### src/rtl/io_bus_arbiter_pkg.sv
// Shared types and constants for the two-requester IO bus arbiter.
// Imported by the arbiter top and its watchdog.
package io_bus_arbiter_pkg;

  typedef enum logic {
    IDLE = 1'b0,
    BUSY = 1'b1
  } state_e;

  localparam int NUM_REQ = 2;

  localparam logic [31:0] ABORT_DATA = 32'hdeadbeef;

endpackage

### src/rtl/io_bus_watchdog.sv
// Saturating stall counter; expired while the count sits at limit-1.
// Shared by the IO bus arbiter and the peripheral stall monitors.
module io_bus_watchdog #(
  parameter int unsigned TimeoutCycles = 65535
) (
  input  logic i_clk,
  input  logic i_rst,
  input  logic i_clr,
  input  logic i_en,
  output logic o_expired
);

  localparam int unsigned W = $clog2(TimeoutCycles + 1);
  localparam logic [W-1:0] LIMIT = W'(TimeoutCycles - 1);
  localparam logic [W-1:0] CMAX = '1;

  logic [W-1:0] cnt_q, cnt_d;

  always_comb begin
    cnt_d = cnt_q;
    if (i_clr) begin
      cnt_d = '0;
    end else if (i_en && cnt_q != CMAX) begin
      cnt_d = cnt_q + W'(1);
    end
  end

  always_ff @(posedge i_clk or negedge i_rst) begin
    if (!i_rst) begin
      cnt_q <= '0;
    end else begin
      cnt_q <= cnt_d;
    end
  end

  assign o_expired = (cnt_q == LIMIT);

endmodule

### src/rtl/io_bus_arbiter.sv
// Round-robin owner of the IO bus device port for CPU (0) and DMA (1).
// Grant is held for one transaction; a watchdog aborts stuck devices.
module io_bus_arbiter
  import io_bus_arbiter_pkg::*;
#(
  parameter int unsigned TimeoutCycles = 65535,
  parameter logic [31:0] AbortData = ABORT_DATA
) (
  input  logic        i_clk,
  input  logic        i_rst,
  input  logic [31:0] i_req_dev_id    [NUM_REQ],
  input  logic        i_req_out_valid [NUM_REQ],
  input  logic [31:0] i_req_out_bits  [NUM_REQ],
  output logic        o_req_out_ready [NUM_REQ],
  input  logic        i_req_in_ready  [NUM_REQ],
  output logic        o_req_in_valid  [NUM_REQ],
  output logic [31:0] o_req_in_bits   [NUM_REQ],
  output logic [31:0] o_bus_dev_id,
  output logic        o_bus_out_valid,
  output logic [31:0] o_bus_out_bits,
  input  logic        i_bus_out_ready,
  output logic        o_bus_in_ready,
  input  logic        i_bus_in_valid,
  input  logic [31:0] i_bus_in_bits,
  output logic        o_timeout,
  output logic [1:0]  o_grant
);

  state_e state_q, state_d;
  logic   own_q, own_d;
  logic   last_q, last_d;

  logic [NUM_REQ-1:0] req;
  logic busy, out_leg, in_leg, hs, abort;
  logic expired, wd_clr, wd_en;

  always_comb begin
    for (int n = 0; n < NUM_REQ; n++) begin
      req[n] = i_req_out_valid[n] | i_req_in_ready[n];
    end
  end

  // OUT leg wins when a requester illegally raises both.
  assign busy    = (state_q == BUSY);
  assign out_leg = i_req_out_valid[own_q];
  assign in_leg  = i_req_in_ready[own_q] & ~out_leg;
  assign hs      = busy & ((out_leg & i_bus_out_ready)
                         | (in_leg & i_bus_in_valid));
  assign abort   = busy & req[own_q] & ~hs & expired;
  assign wd_en   = busy & ~hs;
  assign wd_clr  = ~busy | hs | ~req[own_q] | abort;

  io_bus_watchdog #(
    .TimeoutCycles(TimeoutCycles)
  ) u_wdog (
    .i_clk     (i_clk),
    .i_rst     (i_rst),
    .i_clr     (wd_clr),
    .i_en      (wd_en),
    .o_expired (expired)
  );

  always_comb begin
    state_d = state_q;
    own_d   = own_q;
    last_d  = last_q;
    unique case (state_q)
      IDLE: begin
        if (|req) begin
          state_d = BUSY;
          own_d   = req[~last_q] ? ~last_q : last_q;
        end
      end
      BUSY: begin
        if (hs | ~req[own_q] | abort) begin
          state_d = IDLE;
          last_d  = own_q;
        end
      end
      default: state_d = IDLE;
    endcase
  end

  always_ff @(posedge i_clk or negedge i_rst) begin
    if (!i_rst) begin
      state_q <= IDLE;
      own_q   <= 1'b0;
      last_q  <= 1'b1;
    end else begin
      state_q <= state_d;
      own_q   <= own_d;
      last_q  <= last_d;
    end
  end

  always_comb begin
    o_grant         = '0;
    o_bus_dev_id    = '0;
    o_bus_out_valid = 1'b0;
    o_bus_out_bits  = '0;
    o_bus_in_ready  = 1'b0;
    o_timeout       = abort;
    for (int n = 0; n < NUM_REQ; n++) begin
      o_req_out_ready[n] = 1'b0;
      o_req_in_valid[n]  = 1'b0;
      o_req_in_bits[n]   = '0;
    end
    if (busy) begin
      o_grant[own_q]         = 1'b1;
      o_bus_dev_id           = i_req_dev_id[own_q];
      o_bus_out_valid        = out_leg & ~abort;
      o_bus_out_bits         = i_req_out_bits[own_q];
      o_bus_in_ready         = in_leg & ~abort;
      o_req_out_ready[own_q] = i_bus_out_ready | (abort & out_leg);
      o_req_in_valid[own_q]  = (~out_leg & i_bus_in_valid)
                             | (abort & in_leg);
      o_req_in_bits[own_q]   = (abort & in_leg) ? AbortData
                                                : i_bus_in_bits;
    end
  end

endmodule

### config.mk
export PLATFORM = asap7
export DESIGN_NAME = io_bus_arbiter
export DESIGN_NICKNAME = d
export VERILOG_FILES = /design/src/rtl/io_bus_arbiter_pkg.sv /design/src/rtl/io_bus_watchdog.sv /design/src/rtl/io_bus_arbiter.sv
export SDC_FILE = /design/constraint.sdc
export NUM_CORES = 1
export LEC_CHECK = 0
export BUFFER_PORTS_ARGS = -buffer_cell BUFx2_ASAP7_75t_R
export CAP_MARGIN = 25
export CORE_MARGIN = 1.5
export CORE_UTILIZATION = 37
export CORNER = TC
export DETAILED_ROUTE_END_ITERATION = 12
export PLACE_DENSITY = 0.83
export SYNTH_ARGS = -nofsm -noshare
export SYNTH_HDL_FRONTEND = slang
export SYNTH_SLANG_ARGS = --single-unit
### constraint.sdc
# times in ps, capacitances in fF
create_clock -name i_clk -period 280 [get_ports i_clk]
set_input_delay 14 -clock i_clk [delete_from_list [all_inputs] [get_ports i_clk]]
set_output_delay 14 -clock i_clk [all_outputs]
set_load 5 [all_outputs]
Yosys cells after proc, flatten, opt, wreduce, memory -nomap -nowiden
Cells that the tools add are included.
- bits in registers: 19
- bits of input ports: 168
- output and inout bits: 137
- logic and storage cells: 89
- add/sub/neg operators: 1
- order comparisons: 5
- equal/unequal tests: 2
- muxes and demuxes: 37
- bitwise gates (word level): 33
- reduce and logical (&&, ||, !) cells: 7
- operators with widths (cell ; number):
    32-bit 2-to-1 mux ; 10
    64-bit AND ; 1
    64-bit 2-to-1 mux ; 1
    32-bit demux with 1-bit select ; 1
    16-bit 2-to-1 mux ; 2
    1-bit 2-to-1 mux ; 17
    16-bit by 1-bit adder with 16-bit output (second input constant) ; 1
    16-bit == test (second input constant) ; 1
    16-bit != test (second input constant) ; 1
    1-bit AND ; 13
    1-bit OR ; 10
    2-bit 2-to-1 mux ; 3
    1-bit inverter ; 6
    2-bit AND ; 2
    1-bit by 2-bit < comparator with 1-bit output (second input constant) ; 2
    2-bit AND reduction ; 2
    1-bit logical AND ; 3
    1-bit demux with 1-bit select ; 2
    2-bit >= comparator (second input constant) ; 1
    2-bit by 1-bit < comparator with 1-bit output (second input constant) ; 1
    1-bit inverter with 2-bit output ; 1
    1-bit case mux with 2 select lines ; 1
    2-bit nonzero test ; 1
    2-bit OR reduction ; 1
    1-bit >= comparator (second input constant) ; 1

Longest topological paths before layout
Gate-level depths: netlist (run 1).
- word-level depth: 16
- mapped depth: 7
- gate-level depth less buffers: 5

Cells and area by module
A second synthesis (run 1) with hierarchy kept.
- cells, all modules: 474
- area, all modules: 52.051 um^2
- by module, submodules not included (module ; times used ; cells each ; area each (um^2) ; seq. area each (um^2)):
    io_bus_arbiter ; 1 ; 379 ; 37.791 ; 1.137
    io_bus_watchdog ; 1 ; 95 ; 14.259 ; 6.065

Least setup slack after synthesis (run 1)
Ideal clock, no wire load.
- path kind: register to output
- from: register u_wdog.cnt_q[4]
- to: output port o_req_in_bits[10] (netlist name)
- data arrival time: 290.5 ps
- data required time: 266.0 ps
- slack: -24.5 ps
- cell stages (with the launch flop): 7
- buffers on the path: 1
- cells stage by stage: DFFASRHQNx1 -> OR4x1 -> INVx2 -> AND4x2 -> AND5x2 -> BUFx6f -> AO21x2
- RTL lines (element ; line ; source):
    from (decl) ; io_bus_watchdog.sv:17 ; logic [W-1:0] cnt_q, cnt_d;
    from (signal assigned) ; io_bus_watchdog.sv:32 ; cnt_q <= cnt_d;
    to (decl) ; io_bus_arbiter.sv:17 ; output logic [31:0] o_req_in_bits [NUM_REQ],

==> impl_summary.txt, run 1 <==
----------------------------------------------------
[Outcome]
  Outcome ... finished, violations left
  Violations in the final reports ... hold timing, setup timing

[Placed design]
  Port Buf Inserts ... 304
  Post-detail-place hpwl ... between 1.5 and 2 mm
  Minimum setup slack after placement ... -36.7 ps
  Placer Congestion ... 0.621

[Clocking]
  Worst skew pair latency ... around 52 ps
  TritonCTS clock tree ... built
  Cell at the root of the clock tree ... BUFx4_ASAP7_75t_R
  Clock slew seen by the registers of the worst setup and hold paths ... 21 ps
  Number of H-tree branching levels ... 1
  Bufs on Longest Clock Path ... 2
  Total clock sinks ... 19
  Total CTS buffers ... 3

[Worst setup path]
  Critical path data required time ... 266 ps
  Cell with the largest stage delay on the worst path ... DFFASRHQNx1_ASAP7_75t_R
  Kind of cell adding the most delay to the critical path ... simple AND/OR/NAND/NOR gates
  Cells along the critical path ... BUFx6f > OR3x1 > OA211x2 > AND4x2 > AND5x2 > BUFx6f > AO21x2 > BUFx6f
  CP Data Arrival Time ... 352 ps
  Category of the critical setup timing path ... reg2out
  Type of destination of the critical path ... primary output
  Buf/Inv on CP ... 3
  Largest stage delay on the critical path ... 68 ps
  Setup crit start kind ... register
  Maximum fanout count along the critical path ... 7
  Most frequent CP cell ... BUFx6f_ASAP7_75t_R

[STA]
  Setup skew after layout ... about 2.3 ps
  Final period demand of the worst path ... 366 ps
  Number of pins with negative max-slew slack in the final report ... 0
  Final period util ... 1.31
  Max Fclk ... 2730 MHz
  WHS ... -0.599 ps
  Actual slew at the worst max-slew pin ... 125 ps
  Unrepaired setup endpoints after global routing ... true
  Number of failing hold endpoints at the final stage ... 3
  Worst setup slack after layout ... -86.1 ps
  Setup-violating endpoint count in the final report ... between 150 and 200
  Slew headroom ... 0.608

[Power]
  Switching power of the nets ... about 0.96 mW
  Areal power density over the cells ... 23,800 nW/µm²
  Power share of the combinational group ... 0.933
  Leak ... 101 nW
  Switching share of power ... 0.469
  Worst VDD drop ... 12.7 mV
  Cell internal power dissipation ... 1.08 mW
  Power share of the sequential group ... 0.038
  Clock share of power ... 0.029

[Drt]
  Total detailed-routing wirelength ... 2.12 mm
  Via count ... 5,762
  Post-route DRC violation count ... 0
  Routed wire length on M4 ... about 440 µm
  Number of iterations in the first detailed-routing pass ... 3
  Sum of routed wire segments on M2 ... 596 µm
  Amount of wire on M3 after detailed routing ... slightly above 900 µm
  Remaining antenna violation count ... 0
  Detailed-route vias per instance ... 6.68
  Violation count after the first detailed-routing iteration ... 151
  Average routed wire per standard cell ... 2.46 µm

[Run]
  Maximum capacitance violations ... 0

[Floorplanning]
  Overall die width ... 14.0 µm
  IO Count ... 305
  Std-Cell Rows ... 40
  Initial core utilization ... 0.379
  Floorplan die area ... 196 µm²
  Placeable Area ... roughly 120 µm²
  Die Y ... 14.0 µm

[Finish]
  Area of the multi-input gates ... 36.5 µm²
  Seq. cell area ... 7.20 µm²
  # fillers ... 488
  Post-layout util ... 0.723
  Number of nets in the layout ... 951
  Layout cell share with drive strength beyond 1 ... 0.766
  Antenna Cells ... 0
  Syn-to-layout area delta ... 90.9%

[Yosys]
  Ranking of synthesized cells by area ... AND2x2_ASAP7_75t_R, DFFASRHQNx1_ASAP7_75t_R, AO21x1_ASAP7_75t_R
  Cell area after synthesis ... 44.8 µm²
  Share of the synthesized area in the top cell type ... 0.267
  Synth Area per Inst ... about 0.11 µm²
  Count of distinct cell types in the synthesized netlist ... 34
  Top cell type by total area after synthesis ... AND2x2_ASAP7_75t_R
  Synthesized netlist cell count ... 426
  Total of flip-flops plus latches after synthesis ... 19
  Count of yosys warnings during synthesis ... 1
  Proportion of synthesized chip area in sequential cells ... 0.161

[GRT]
  Pin count of the biggest net entering global routing ... 75
  Overflow left after global routing ... 0
  Number of global-route vias before repair ... 5,438
  Wire length of the first global-routing pass ... 2.90 mm
  Global-route usage over all layers ... 0.115

[Min path]
  Type of the tightest min-delay check ... in2async

----------------------------------------------------
-- routing by layer --
layer	vias up	GRT usage	part of all wire
M1	2153	-	-
M2	2914	0.189	0.28
M3	568	0.215	0.44
M4	127	0.113	0.21
M5	0	0.0542	0.070
M6	0	0	0
M7	-	0	0
-- worst min-delay path, stage by stage --
cell and delay [ps]:
BUFx2_ASAP7_75t_R 13, BUFx2_ASAP7_75t_R 15, BUFx2_ASAP7_75t_R 44
-- layout by cell type, fill, tap and decap left out, types with 10 or more instances in the layout --
master,Yosys,final
AND2x2_ASAP7_75t_R,137,105
AND2x4_ASAP7_75t_R,0,32
AND3x1_ASAP7_75t_R,29,19
AND3x2_ASAP7_75t_R,1,10
AO21x1_ASAP7_75t_R,79,75
AO21x2_ASAP7_75t_R,40,44
BUFx2_ASAP7_75t_R,28,169
BUFx3_ASAP7_75t_R,4,89
BUFx6f_ASAP7_75t_R,5,100
DFFASRHQNx1_ASAP7_75t_R,19,19
OR3x1_ASAP7_75t_R,11,11
TIEHIx1_ASAP7_75t_R,1,19
-- power groups by stage --
stage / Sequential (mW) / Combinational, mW / Clock, mW
after floorplan: 0.0806 / 1.09 / 0
after global placement: 0.0783 / 1.43 / 0
after detailed placement: 0.0786 / 1.44 / 0
after CTS: 0.0777 / 1.70 / 0.0608
after global routing: 0.0786 / 1.95 / 0.0632
final: 0.0777 / 1.90 / 0.0595
-- cells in the mapped netlist --
master	n
BUFx3_ASAP7_75t_R	4
INVx2_ASAP7_75t_R	1
AO21x1_ASAP7_75t_R	79
AND4x2_ASAP7_75t_R	2
OA21x2_ASAP7_75t_R	2
NOR3x1_ASAP7_75t_R	1
OR2x2_ASAP7_75t_R	6
OAI21x1_ASAP7_75t_R	5
DFFASRHQNx1_ASAP7_75t_R	19
AO32x1_ASAP7_75t_R	3
OA211x2_ASAP7_75t_R	5
OR4x1_ASAP7_75t_R	7
AO221x1_ASAP7_75t_R	1
XOR2x2_ASAP7_75t_R	4
TIEHIx1_ASAP7_75t_R	1
AOI221x1_ASAP7_75t_R	1
NOR2x1_ASAP7_75t_R	6
AND4x1_ASAP7_75t_R	2
AO21x2_ASAP7_75t_R	40
AND3x2_ASAP7_75t_R	1
BUFx6f_ASAP7_75t_R	5
BUFx2_ASAP7_75t_R	28
AND3x1_ASAP7_75t_R	29
AO211x2_ASAP7_75t_R	2
OR3x1_ASAP7_75t_R	11
BUFx4f_ASAP7_75t_R	1
OR2x4_ASAP7_75t_R	1
AND5x2_ASAP7_75t_R	2
NAND2x1_ASAP7_75t_R	6
AND2x2_ASAP7_75t_R	137
OR4x2_ASAP7_75t_R	2
NOR2x2_ASAP7_75t_R	1
INVx1_ASAP7_75t_R	10
AOI21x1_ASAP7_75t_R	1
-- through the flow --
stage	total power, mW	hold WS, ps	TNS (ps)	instance area, µm²	cells
6_report	2.04	-0.599	-7228	85.6	862
3_5_place_dp	1.52	29.4	-2558	71.7	836
3_3_place_gp	1.51	28.2	-2100	71.7	836
5_1_grt	2.10	1.85	-8652	85.6	862
4_1_cts	1.84	1.61	-7255	80.5	853
2_1_floorplan	1.17	-12.7	-949	46.1	444
-- cell families after synthesis --
group	after synthesis	synth area share
AO/OA/AOI/OAI	139	0.304
XOR/XNOR	4	0.0143
buffers and inverters	49	0.0833
flip-flops	19	0.161
other	1	0.000976
AND/OR/NAND/NOR	214	0.436
-- path summary, 6_finish.rpt --
kind / from / end / slack, ps / cells past startpoint
min in group i_clk: i_req_in_ready[1] / last_q / 6 / 4
worst min register to register: last_q / last_q / 83 / 2
worst min-delay path: i_rst / u_wdog.cnt_q[14] / -0.6 / 3
worst max-delay path: own_q / o_req_in_bits[53] / -86 / 8
max in group asynchronous: i_rst / last_q / 235 / 3
worst max register to register: own_q / u_wdog.cnt_q[11] / -44 / 8
-- state kept, by name, indices dropped and copies added (netlist names) --
signal        count
u_wdog.cnt_q     16
busy              1
last_q            1
own_q             1
-- area by class of cell --
class,instances,area share
Multi-Input combinational cell,358,0.426
Timing Repair Buffer,371,0.440
Clock buffer,4,0.00596
Sequential cell,19,0.0842
Tie cell,19,0.00971
Tap cell,80,0.0273
Inverter,11,0.00647
-- repair_timing --
| item | 4_1_cts | 5_1_grt |
|---|---|---|
| endpoints found under the setup margin | 153 | 155 |
| pin swaps | 26 | 38 |
| setup buffers | 9 | 7 |
| resized for setup | 276 | 123 |
| cloned | 5 | 3 |
| hold buffers | 2 | 0 |
| endpoints found under the hold margin | 19 | 0 |
No activity file was read; power rests on OpenSTA's default activity.
==> run 2: changes to the inputs <==
- SETUP_SLACK_MARGIN: unset -> 2.0
==> run 2 against run 1 <==
Effect of this change:
- the run still ends with hold timing, setup timing unresolved
- first-iteration DRC count shrank 42%
- core utilization down 2.5 points
- sequential share of layout area increased by 0.30 points
- combinational power decreased by 5%
- count of clock-buffer cells in the layout is the same
- critical endpoint is now o_req_in_bits[3]
- largest power group unchanged
==> impl_summary.txt, run 2 (same netlist as run 1, synthesis figures left out) <==
----------------------------------------------------
[Outcome]
  Outcome ... finished, violations left
  Violations in the final reports ... hold timing, setup timing

[STA]
  Final period demand of the worst path ... 370 ps
  Final setup TNS ... -7168 ps
  Number of pins with negative max-slew slack in the final report ... 0
  Unrepaired setup endpoints after global routing ... true
  Max Fclk ... 2700 MHz
  Number of failing hold endpoints at the final stage ... 3
  Worst setup slack after layout ... -89.8 ps
  Setup-violating endpoint count in the final report ... between 150 and 200
  Slew headroom ... 0.650
  Actual slew at the worst max-slew pin ... 112 ps
  Setup skew after layout ... 2.50 ps
  Final period util ... 1.32
  WHS ... -0.509 ps

[Worst setup path]
  Worst setup startpoint ... own_q
  Reg2Reg Capture Point ... u_wdog.cnt_q[11]
  Beginning of the worst register-to-register path ... own_q
  Most frequent CP cell ... BUFx6f_ASAP7_75t_R
  Length in cells of the worst reg-to-reg path ... 8
  Maximum fanout count along the critical path ... 8
  Worst setup slack for register-to-register paths ... -45 ps
  Type of destination of the critical path ... primary output
  Setup crit start kind ... register
  Timing endpoint of the critical path ... o_req_in_bits[3]
  Category of the critical setup timing path ... reg2out
  Cells along the critical path ... BUFx6f > OR3x1 > OA211x2 > AND4x2 > AND5x2 > BUFx6f > AO21x1 > BUFx3
  Largest stage delay on the critical path ... 66 ps
  Cell with the largest stage delay on the worst path ... DFFASRHQNx1_ASAP7_75t_R
  Critical path data required time ... 266 ps
  CP Data Arrival Time ... 356 ps

[Run]
  Maximum capacitance violations ... 0

[Floorplanning]
  Initial core utilization ... 0.379
  Die Y ... 14.0 µm
  IO Count ... 305
  Floorplan die area ... ~200 µm²
  Placeable Area ... approximately 120 µm²
  Overall die width ... 14.0 µm
  Std-Cell Rows ... 40

[GRT]
  Wire length of the first global-routing pass ... 2.90 mm
  Global-route usage over all layers ... 0.115
  Fraction of M2 tracks used by global routing ... 0.188
  Most Used Layer, Global Route ... M3
  Number of global-route vias before repair ... roughly 5,400
  Global routing M3 resource utilization ... 0.217
  Overflow left after global routing ... 0
  M4 GRT Util ... 0.113
  Pin count of the biggest net entering global routing ... between 70 and 80

[Power]
  Cell internal power dissipation ... 1.02 mW
  Power share of the combinational group ... 0.929
  Switching power of the nets ... 0.932 mW
  Leak ... slightly below 100 nW
  Power share of the sequential group ... 0.040
  Clock share of power ... 0.031
  Worst VDD drop ... 13.0 mV
  Areal power density over the cells ... 23,600 nW/µm²
  Switching share of power ... 0.478
  Total power ... just under 2 mW

[Drt]
  Post-route DRC violation count ... 0
  Number of iterations in the first detailed-routing pass ... 4
  Violation count after the first detailed-routing iteration ... 87
  Total detailed-routing wirelength ... between 2 and 2.5 mm
  Detailed-route vias per instance ... 6.60
  Remaining antenna violation count ... 0
  Via count ... approximately 5,700
  Average routed wire per standard cell ... 2.45 µm

[Clocking]
  Clock slew seen by the registers of the worst setup and hold paths ... 22 ps
  Worst skew pair latency ... 52 ps
  Cell at the root of the clock tree ... BUFx4_ASAP7_75t_R
  Total CTS buffers ... 3
  TritonCTS clock tree ... built
  Number of H-tree branching levels ... 1
  Total clock sinks ... 19
  Bufs on Longest Clock Path ... 2

[Finish]
  Number of nets in the layout ... roughly 950
  Most common library cell in the layout ignoring fill and taps ... BUFx2_ASAP7_75t_R
  Post-layout util ... 0.698
  Layout cell share with drive strength beyond 1 ... 0.764
  Syn-to-layout area delta ... 84.4%
  Register bank with the most flops ... u_wdog.cnt_q
  Final Instance Area ... 82.7 µm²
  Antenna Cells ... 0
  Commonest cells after routing, fill and taps aside ... BUFx2_ASAP7_75t_R, AND2x2_ASAP7_75t_R, BUFx6f_ASAP7_75t_R
  Max FFs per register ... 16
  Non-filler cells, final ... 857

[Placed design]
  Number of placed instances, taps included ... 836
  Post-detail-place hpwl ... ~1.6 mm
  Cell area reported after detailed placement ... about 72 µm²
  Port Buf Inserts ... 304
  Placer Congestion ... 0.621

[Min path]
  Type of the tightest min-delay check ... in2async

----------------------------------------------------
[run 2: changes by cell type in the layout (fill, tap and decap cells not counted)]
cell                 delta
AND2x2_ASAP7_75t_R     +29
AND2x4_ASAP7_75t_R     -29
BUFx6f_ASAP7_75t_R      -5
BUFx12f_ASAP7_75t_R     -3
BUFx2_ASAP7_75t_R       +2
BUFx4f_ASAP7_75t_R      +2
BUFx3_ASAP7_75t_R       -1
[run 2: routing by layer]
metal | up-vias | routed length, µm
M7 | - | 0
M6 | 0 | 0
M5 | 0 | 157
M1 | 2143 | -
M3 | 538 | 932
M2 | 2849 | 583
M4 | 128 | 430
[run 2: cell type report]
cell class / count / area [µm²]
flip-flops and latches: 19 / 7.20
fillers: 507 / 35.7
well taps: 80 / 2.33
clock buffers: 4 / 0.510
inverters: 11 / 0.554
tie cells: 19 / 0.831
repair buffers: 366 / 36.5
multi-input cells: 358 / 34.8
[run 2: power groups by stage]
stage | Sequential [mW] | Clock [mW] | Combinational, mW
after floorplan | 0.0806 | 0 | 1.09
after global placement | 0.0783 | 0 | 1.43
after detailed placement | 0.0786 | 0 | 1.44
after CTS | 0.0777 | 0.0608 | 1.69
after global routing | 0.0786 | 0.0632 | 1.86
final | 0.0777 | 0.0599 | 1.81
[run 2: stage by stage]
stage	hold WS [ps]	setup WS, ps
final	-0.509	-89.8
after global routing	2.01	-97.1
after CTS	1.61	-82.2
after detailed placement	29.4	-36.7
after global placement	28.2	-30.4
after floorplan	-12.7	-21.3
[run 2: worst max-delay path: cells and delay by family (launching register included)]
kind                   cells  cell delay [ps]
AOI/OAI and AO/OA          2               52
buffers and inverters      3               76
DFF                        1               66
and+or+nand+nor            3              105
[run 2: what timing repair did]
action	CTS	global route
hold buffers	2	0
setup buffers	7	7
resized for setup	287	65
hold endpoints to repair	19	0
cloned	3	2
endpoints found under the setup margin	153	155
pin swaps	26	9
[run 2: how the worst min path moves through the flow]
stage,startpoint,end,slack [ps],cells past startpoint
after CTS,i_rst,u_wdog.cnt_q[15],2,3
after global routing,i_rst,u_wdog.cnt_q[6],2,3
final,i_rst,u_wdog.cnt_q[15],-0.5,3
after detailed placement,i_rst,u_wdog.cnt_q[15],29,1
after floorplan,i_rst,last_q,-13,0
after global placement,i_rst,u_wdog.cnt_q[14],28,1
==> run 3: changes to the inputs <==
- ABC_AREA: unset -> 1
- CORE_UTILIZATION: 37 -> 36
- GPL_ROUTABILITY_DRIVEN: unset -> 1
==> run 3 against run 2 <==
Effect of this change:
- the flow still finishes with violations (hold timing, setup timing)
- wire length is 7.2% lower
- via count is 8.5% lower
- non-clock buffer count is 1 higher
- sequential share of layout area is 0.97 points higher
- clock skew is 0.93 ps higher
- count of clock-buffer cells in the layout stayed put
- clock power is 1% lower
==> impl_summary.txt, run 3 <==
----------------------------------------------------
[Outcome]
  Outcome ... finished, violations left
  Violations in the final reports ... hold timing, setup timing

[Yosys]
  Cell area after synthesis ... 41.6 µm²
  Proportion of synthesized chip area in sequential cells ... 0.173
  Count of yosys warnings during synthesis ... 1
  Most common library cells after synthesis ... AO22x1_ASAP7_75t_R, AOI21x1_ASAP7_75t_R, NOR2x1_ASAP7_75t_R
  Ranking of synthesized cells by area ... AO22x1_ASAP7_75t_R, AOI21x1_ASAP7_75t_R, DFFASRHQNx1_ASAP7_75t_R
  Synthesized netlist cell count ... 347
  Count of distinct cell types in the synthesized netlist ... 29
  Most common flop cell mapped by yosys ... DFFASRHQNx1_ASAP7_75t_R
  Synth Area per Inst ... 0.120 µm²
  Share of the synthesized area in the top cell type ... 0.202
  Async set-reset flop share out of synthesis ... 1.00
  Top cell type by total area after synthesis ... AO22x1_ASAP7_75t_R
  Total of flip-flops plus latches after synthesis ... 19

[Worst setup path]
  Critical path data required time ... ~270 ps
  Setup crit start kind ... register
  Type of destination of the critical path ... primary output
  Cell with the largest stage delay on the worst path ... DFFASRHQNx1_ASAP7_75t_R
  Largest stage delay on the critical path ... 67 ps
  Cells along the critical path ... BUFx3 > INVx8 > NOR2x2 > NOR2x1 > INVx1 > NAND2x1 > NOR2x2 > NAND3x2 > BUFx12f > AOI21x1 > BUFx3
  Maximum fanout count along the critical path ... 26
  Reg2Reg Capture Point ... u_wdog.cnt_q[2]
  CP Data Arrival Time ... 346 ps
  Worst setup startpoint ... own_q
  Length in cells of the worst reg-to-reg path ... 10
  Worst setup slack for register-to-register paths ... -9 ps
  Beginning of the worst register-to-register path ... own_q
  Category of the critical setup timing path ... reg2out

[Drt]
  Via count ... 5,179
  Number of iterations in the first detailed-routing pass ... 4
  Violation count after the first detailed-routing iteration ... 74
  Remaining antenna violation count ... 0
  Average routed wire per standard cell ... roughly 2.5 µm
  Post-route DRC violation count ... 0
  Detailed-route vias per instance ... ~6.6
  Total detailed-routing wirelength ... slightly below 2 mm

[Power]
  Cell internal power dissipation ... 0.717 mW
  Total power ... roughly 1.6 mW
  Worst VDD drop ... 12.7 mV
  Leak ... 69.1 nW
  Power share of the combinational group ... 0.919
  Clock share of power ... 0.036
  Power share of the sequential group ... 0.045
  Switching share of power ... 0.565
  Switching power of the nets ... 0.931 mW
  Areal power density over the cells ... 22,200 nW/µm²

[STA]
  Unrepaired setup endpoints after global routing ... true
  Max Fclk ... 2780 MHz
  Actual slew at the worst max-slew pin ... 111 ps
  Setup-violating endpoint count in the final report ... 150
  Final period demand of the worst path ... 360 ps
  Slew headroom ... 0.652
  Number of failing hold endpoints at the final stage ... 7
  Number of pins with negative max-slew slack in the final report ... 0
  Final period util ... 1.28
  Setup skew after layout ... 3.44 ps
  WHS ... -0.940 ps
  Worst setup slack after layout ... -79.7 ps

[Floorplanning]
  Die Y ... around 14 µm
  Placeable Area ... 113 µm²
  IO Count ... approximately 310
  Initial core utilization ... 0.369
  Overall die width ... 13.7 µm
  Std-Cell Rows ... 39
  Floorplan die area ... between 150 and 200 µm²

[Finish]
  Max FFs per register ... 16
  Commonest cells after routing, fill and taps aside ... BUFx2_ASAP7_75t_R, BUFx3_ASAP7_75t_R, AOI21x1_ASAP7_75t_R
  # fillers ... 520
  Seq. cell area ... 7.20 µm²
  Area of the multi-input gates ... 29.9 µm²
  Register bank with the most flops ... u_wdog.cnt_q
  Antenna Cells ... 0
  Non-filler cells, final ... 787
  Number of nets in the layout ... slightly below 900
  Layout cell share with drive strength beyond 1 ... 0.575
  Syn-to-layout area delta ... 78.9%
  Final Instance Area ... between 70 and 80 µm²
  Most common library cell in the layout ignoring fill and taps ... BUFx2_ASAP7_75t_R

[Clocking]
  Worst skew pair latency ... 52 ps
  Bufs on Longest Clock Path ... 2
  Cell at the root of the clock tree ... BUFx4_ASAP7_75t_R
  Total clock sinks ... 19
  Total CTS buffers ... 3
  Number of H-tree branching levels ... 1
  TritonCTS clock tree ... built
  Clock slew seen by the registers of the worst setup and hold paths ... ~22 ps

[Placed design]
  Port Buf Inserts ... between 300 and 400
  Minimum setup slack after placement ... -27.5 ps
  Cell area reported after detailed placement ... between 60 and 70 µm²
  Post-detail-place hpwl ... 1.62 mm
  Placer Congestion ... between 0.5 and 0.6
  Number of placed instances, taps included ... 765

[Min path]
  Type of the tightest min-delay check ... in2async

[GRT]
  Wire length of the first global-routing pass ... approximately 2.8 mm
  Number of global-route vias before repair ... 4,803
  Overflow left after global routing ... 0
  Pin count of the biggest net entering global routing ... 66
  Global-route usage over all layers ... 0.116

[Run]
  Maximum capacitance violations ... 0

----------------------------------------------------
run 3: changes by cell type after synthesis, moves of 8 or more:
cell,delta
AND2x2_ASAP7_75t_R,-134
AO21x1_ASAP7_75t_R,-77
AO22x1_ASAP7_75t_R,+64
AOI21x1_ASAP7_75t_R,+63
NOR2x1_ASAP7_75t_R,+47
AO21x2_ASAP7_75t_R,-40
INVx1_ASAP7_75t_R,+36
AND3x1_ASAP7_75t_R,-24
NAND2x1_ASAP7_75t_R,+10
OR3x1_ASAP7_75t_R,-10
OAI21x1_ASAP7_75t_R,+9
BUFx2_ASAP7_75t_R,-8
run 3: critical path: cells and delay by family, from the launching register on:
kind,cells,cell delay (ps)
buf+inv,5,114
simple gates,5,90
flops,1,67
compound gates,1,14
run 3: cell type report:
| class | count | area share |
|---|---|---|
| Multi-Input combinational cell | 252 | 0.402 |
| Sequential cell | 19 | 0.0968 |
| Inverter | 48 | 0.0302 |
| Tie cell | 19 | 0.0112 |
| Clock buffer | 4 | 0.00686 |
| Timing Repair Buffer | 367 | 0.422 |
| Tap cell | 78 | 0.0306 |
run 3: power by group through the flow:
| stage | combinational, mW | sequential (mW) | clock [mW] |
|---|---|---|---|
| 2_1_floorplan | 0.921 | 0.0746 | 0 |
| 3_3_place_gp | 1.31 | 0.0750 | 0 |
| 3_5_place_dp | 1.32 | 0.0755 | 0 |
| 4_1_cts | 1.48 | 0.0743 | 0.0597 |
| 5_1_grt | 1.56 | 0.0747 | 0.0628 |
| 6_report | 1.51 | 0.0742 | 0.0591 |
run 3: worst max-delay path by stage:
stage	slack [ps]	endpoint	depth (start not counted)
after detailed placement	-27	o_req_in_bits[3]	10
after global placement	-24	o_req_in_bits[5]	11
final	-80	o_req_in_bits[0]	11
after floorplan	-22	o_req_in_bits[14]	9
after global routing	-92	o_req_in_bits[0]	11
after CTS	-74	o_bus_out_valid	11
run 3: timing repair:
| item | CTS | global route |
|---|---|---|
| resized for setup | 155 | 16 |
| pin swaps | 4 | 7 |
| gates cloned | 4 | 3 |
| endpoints found under the hold margin | 19 | 0 |
| endpoints found under the setup margin | 153 | 154 |
| setup buffers | 7 | 3 |
| hold buffers | 2 | 0 |
run 3: layer usage:
metal	track usage	vias up	wire length (µm)
M1	-	1898	-
M2	0.202	2556	570
M3	0.237	525	914
M4	0.0647	196	259
M5	0.0646	4	207
M6	0	0	0
M7	0	-	0
run 3: logic make-up after synthesis:
group,after synthesis,share of synthesized area
xor+xnor,12,0.0463
simple gates,93,0.224
compound gates,146,0.433
buf+inv,76,0.122
flops,19,0.173
other cells,1,0.00105
run 3: through the flow:
stage	TNS, ps	util
final	-8285	0.661
after floorplan	-1506	-
after CTS	-7297	0.651
after global placement	-1762	0.610
after global routing	-9902	0.661
after detailed placement	-1994	0.610
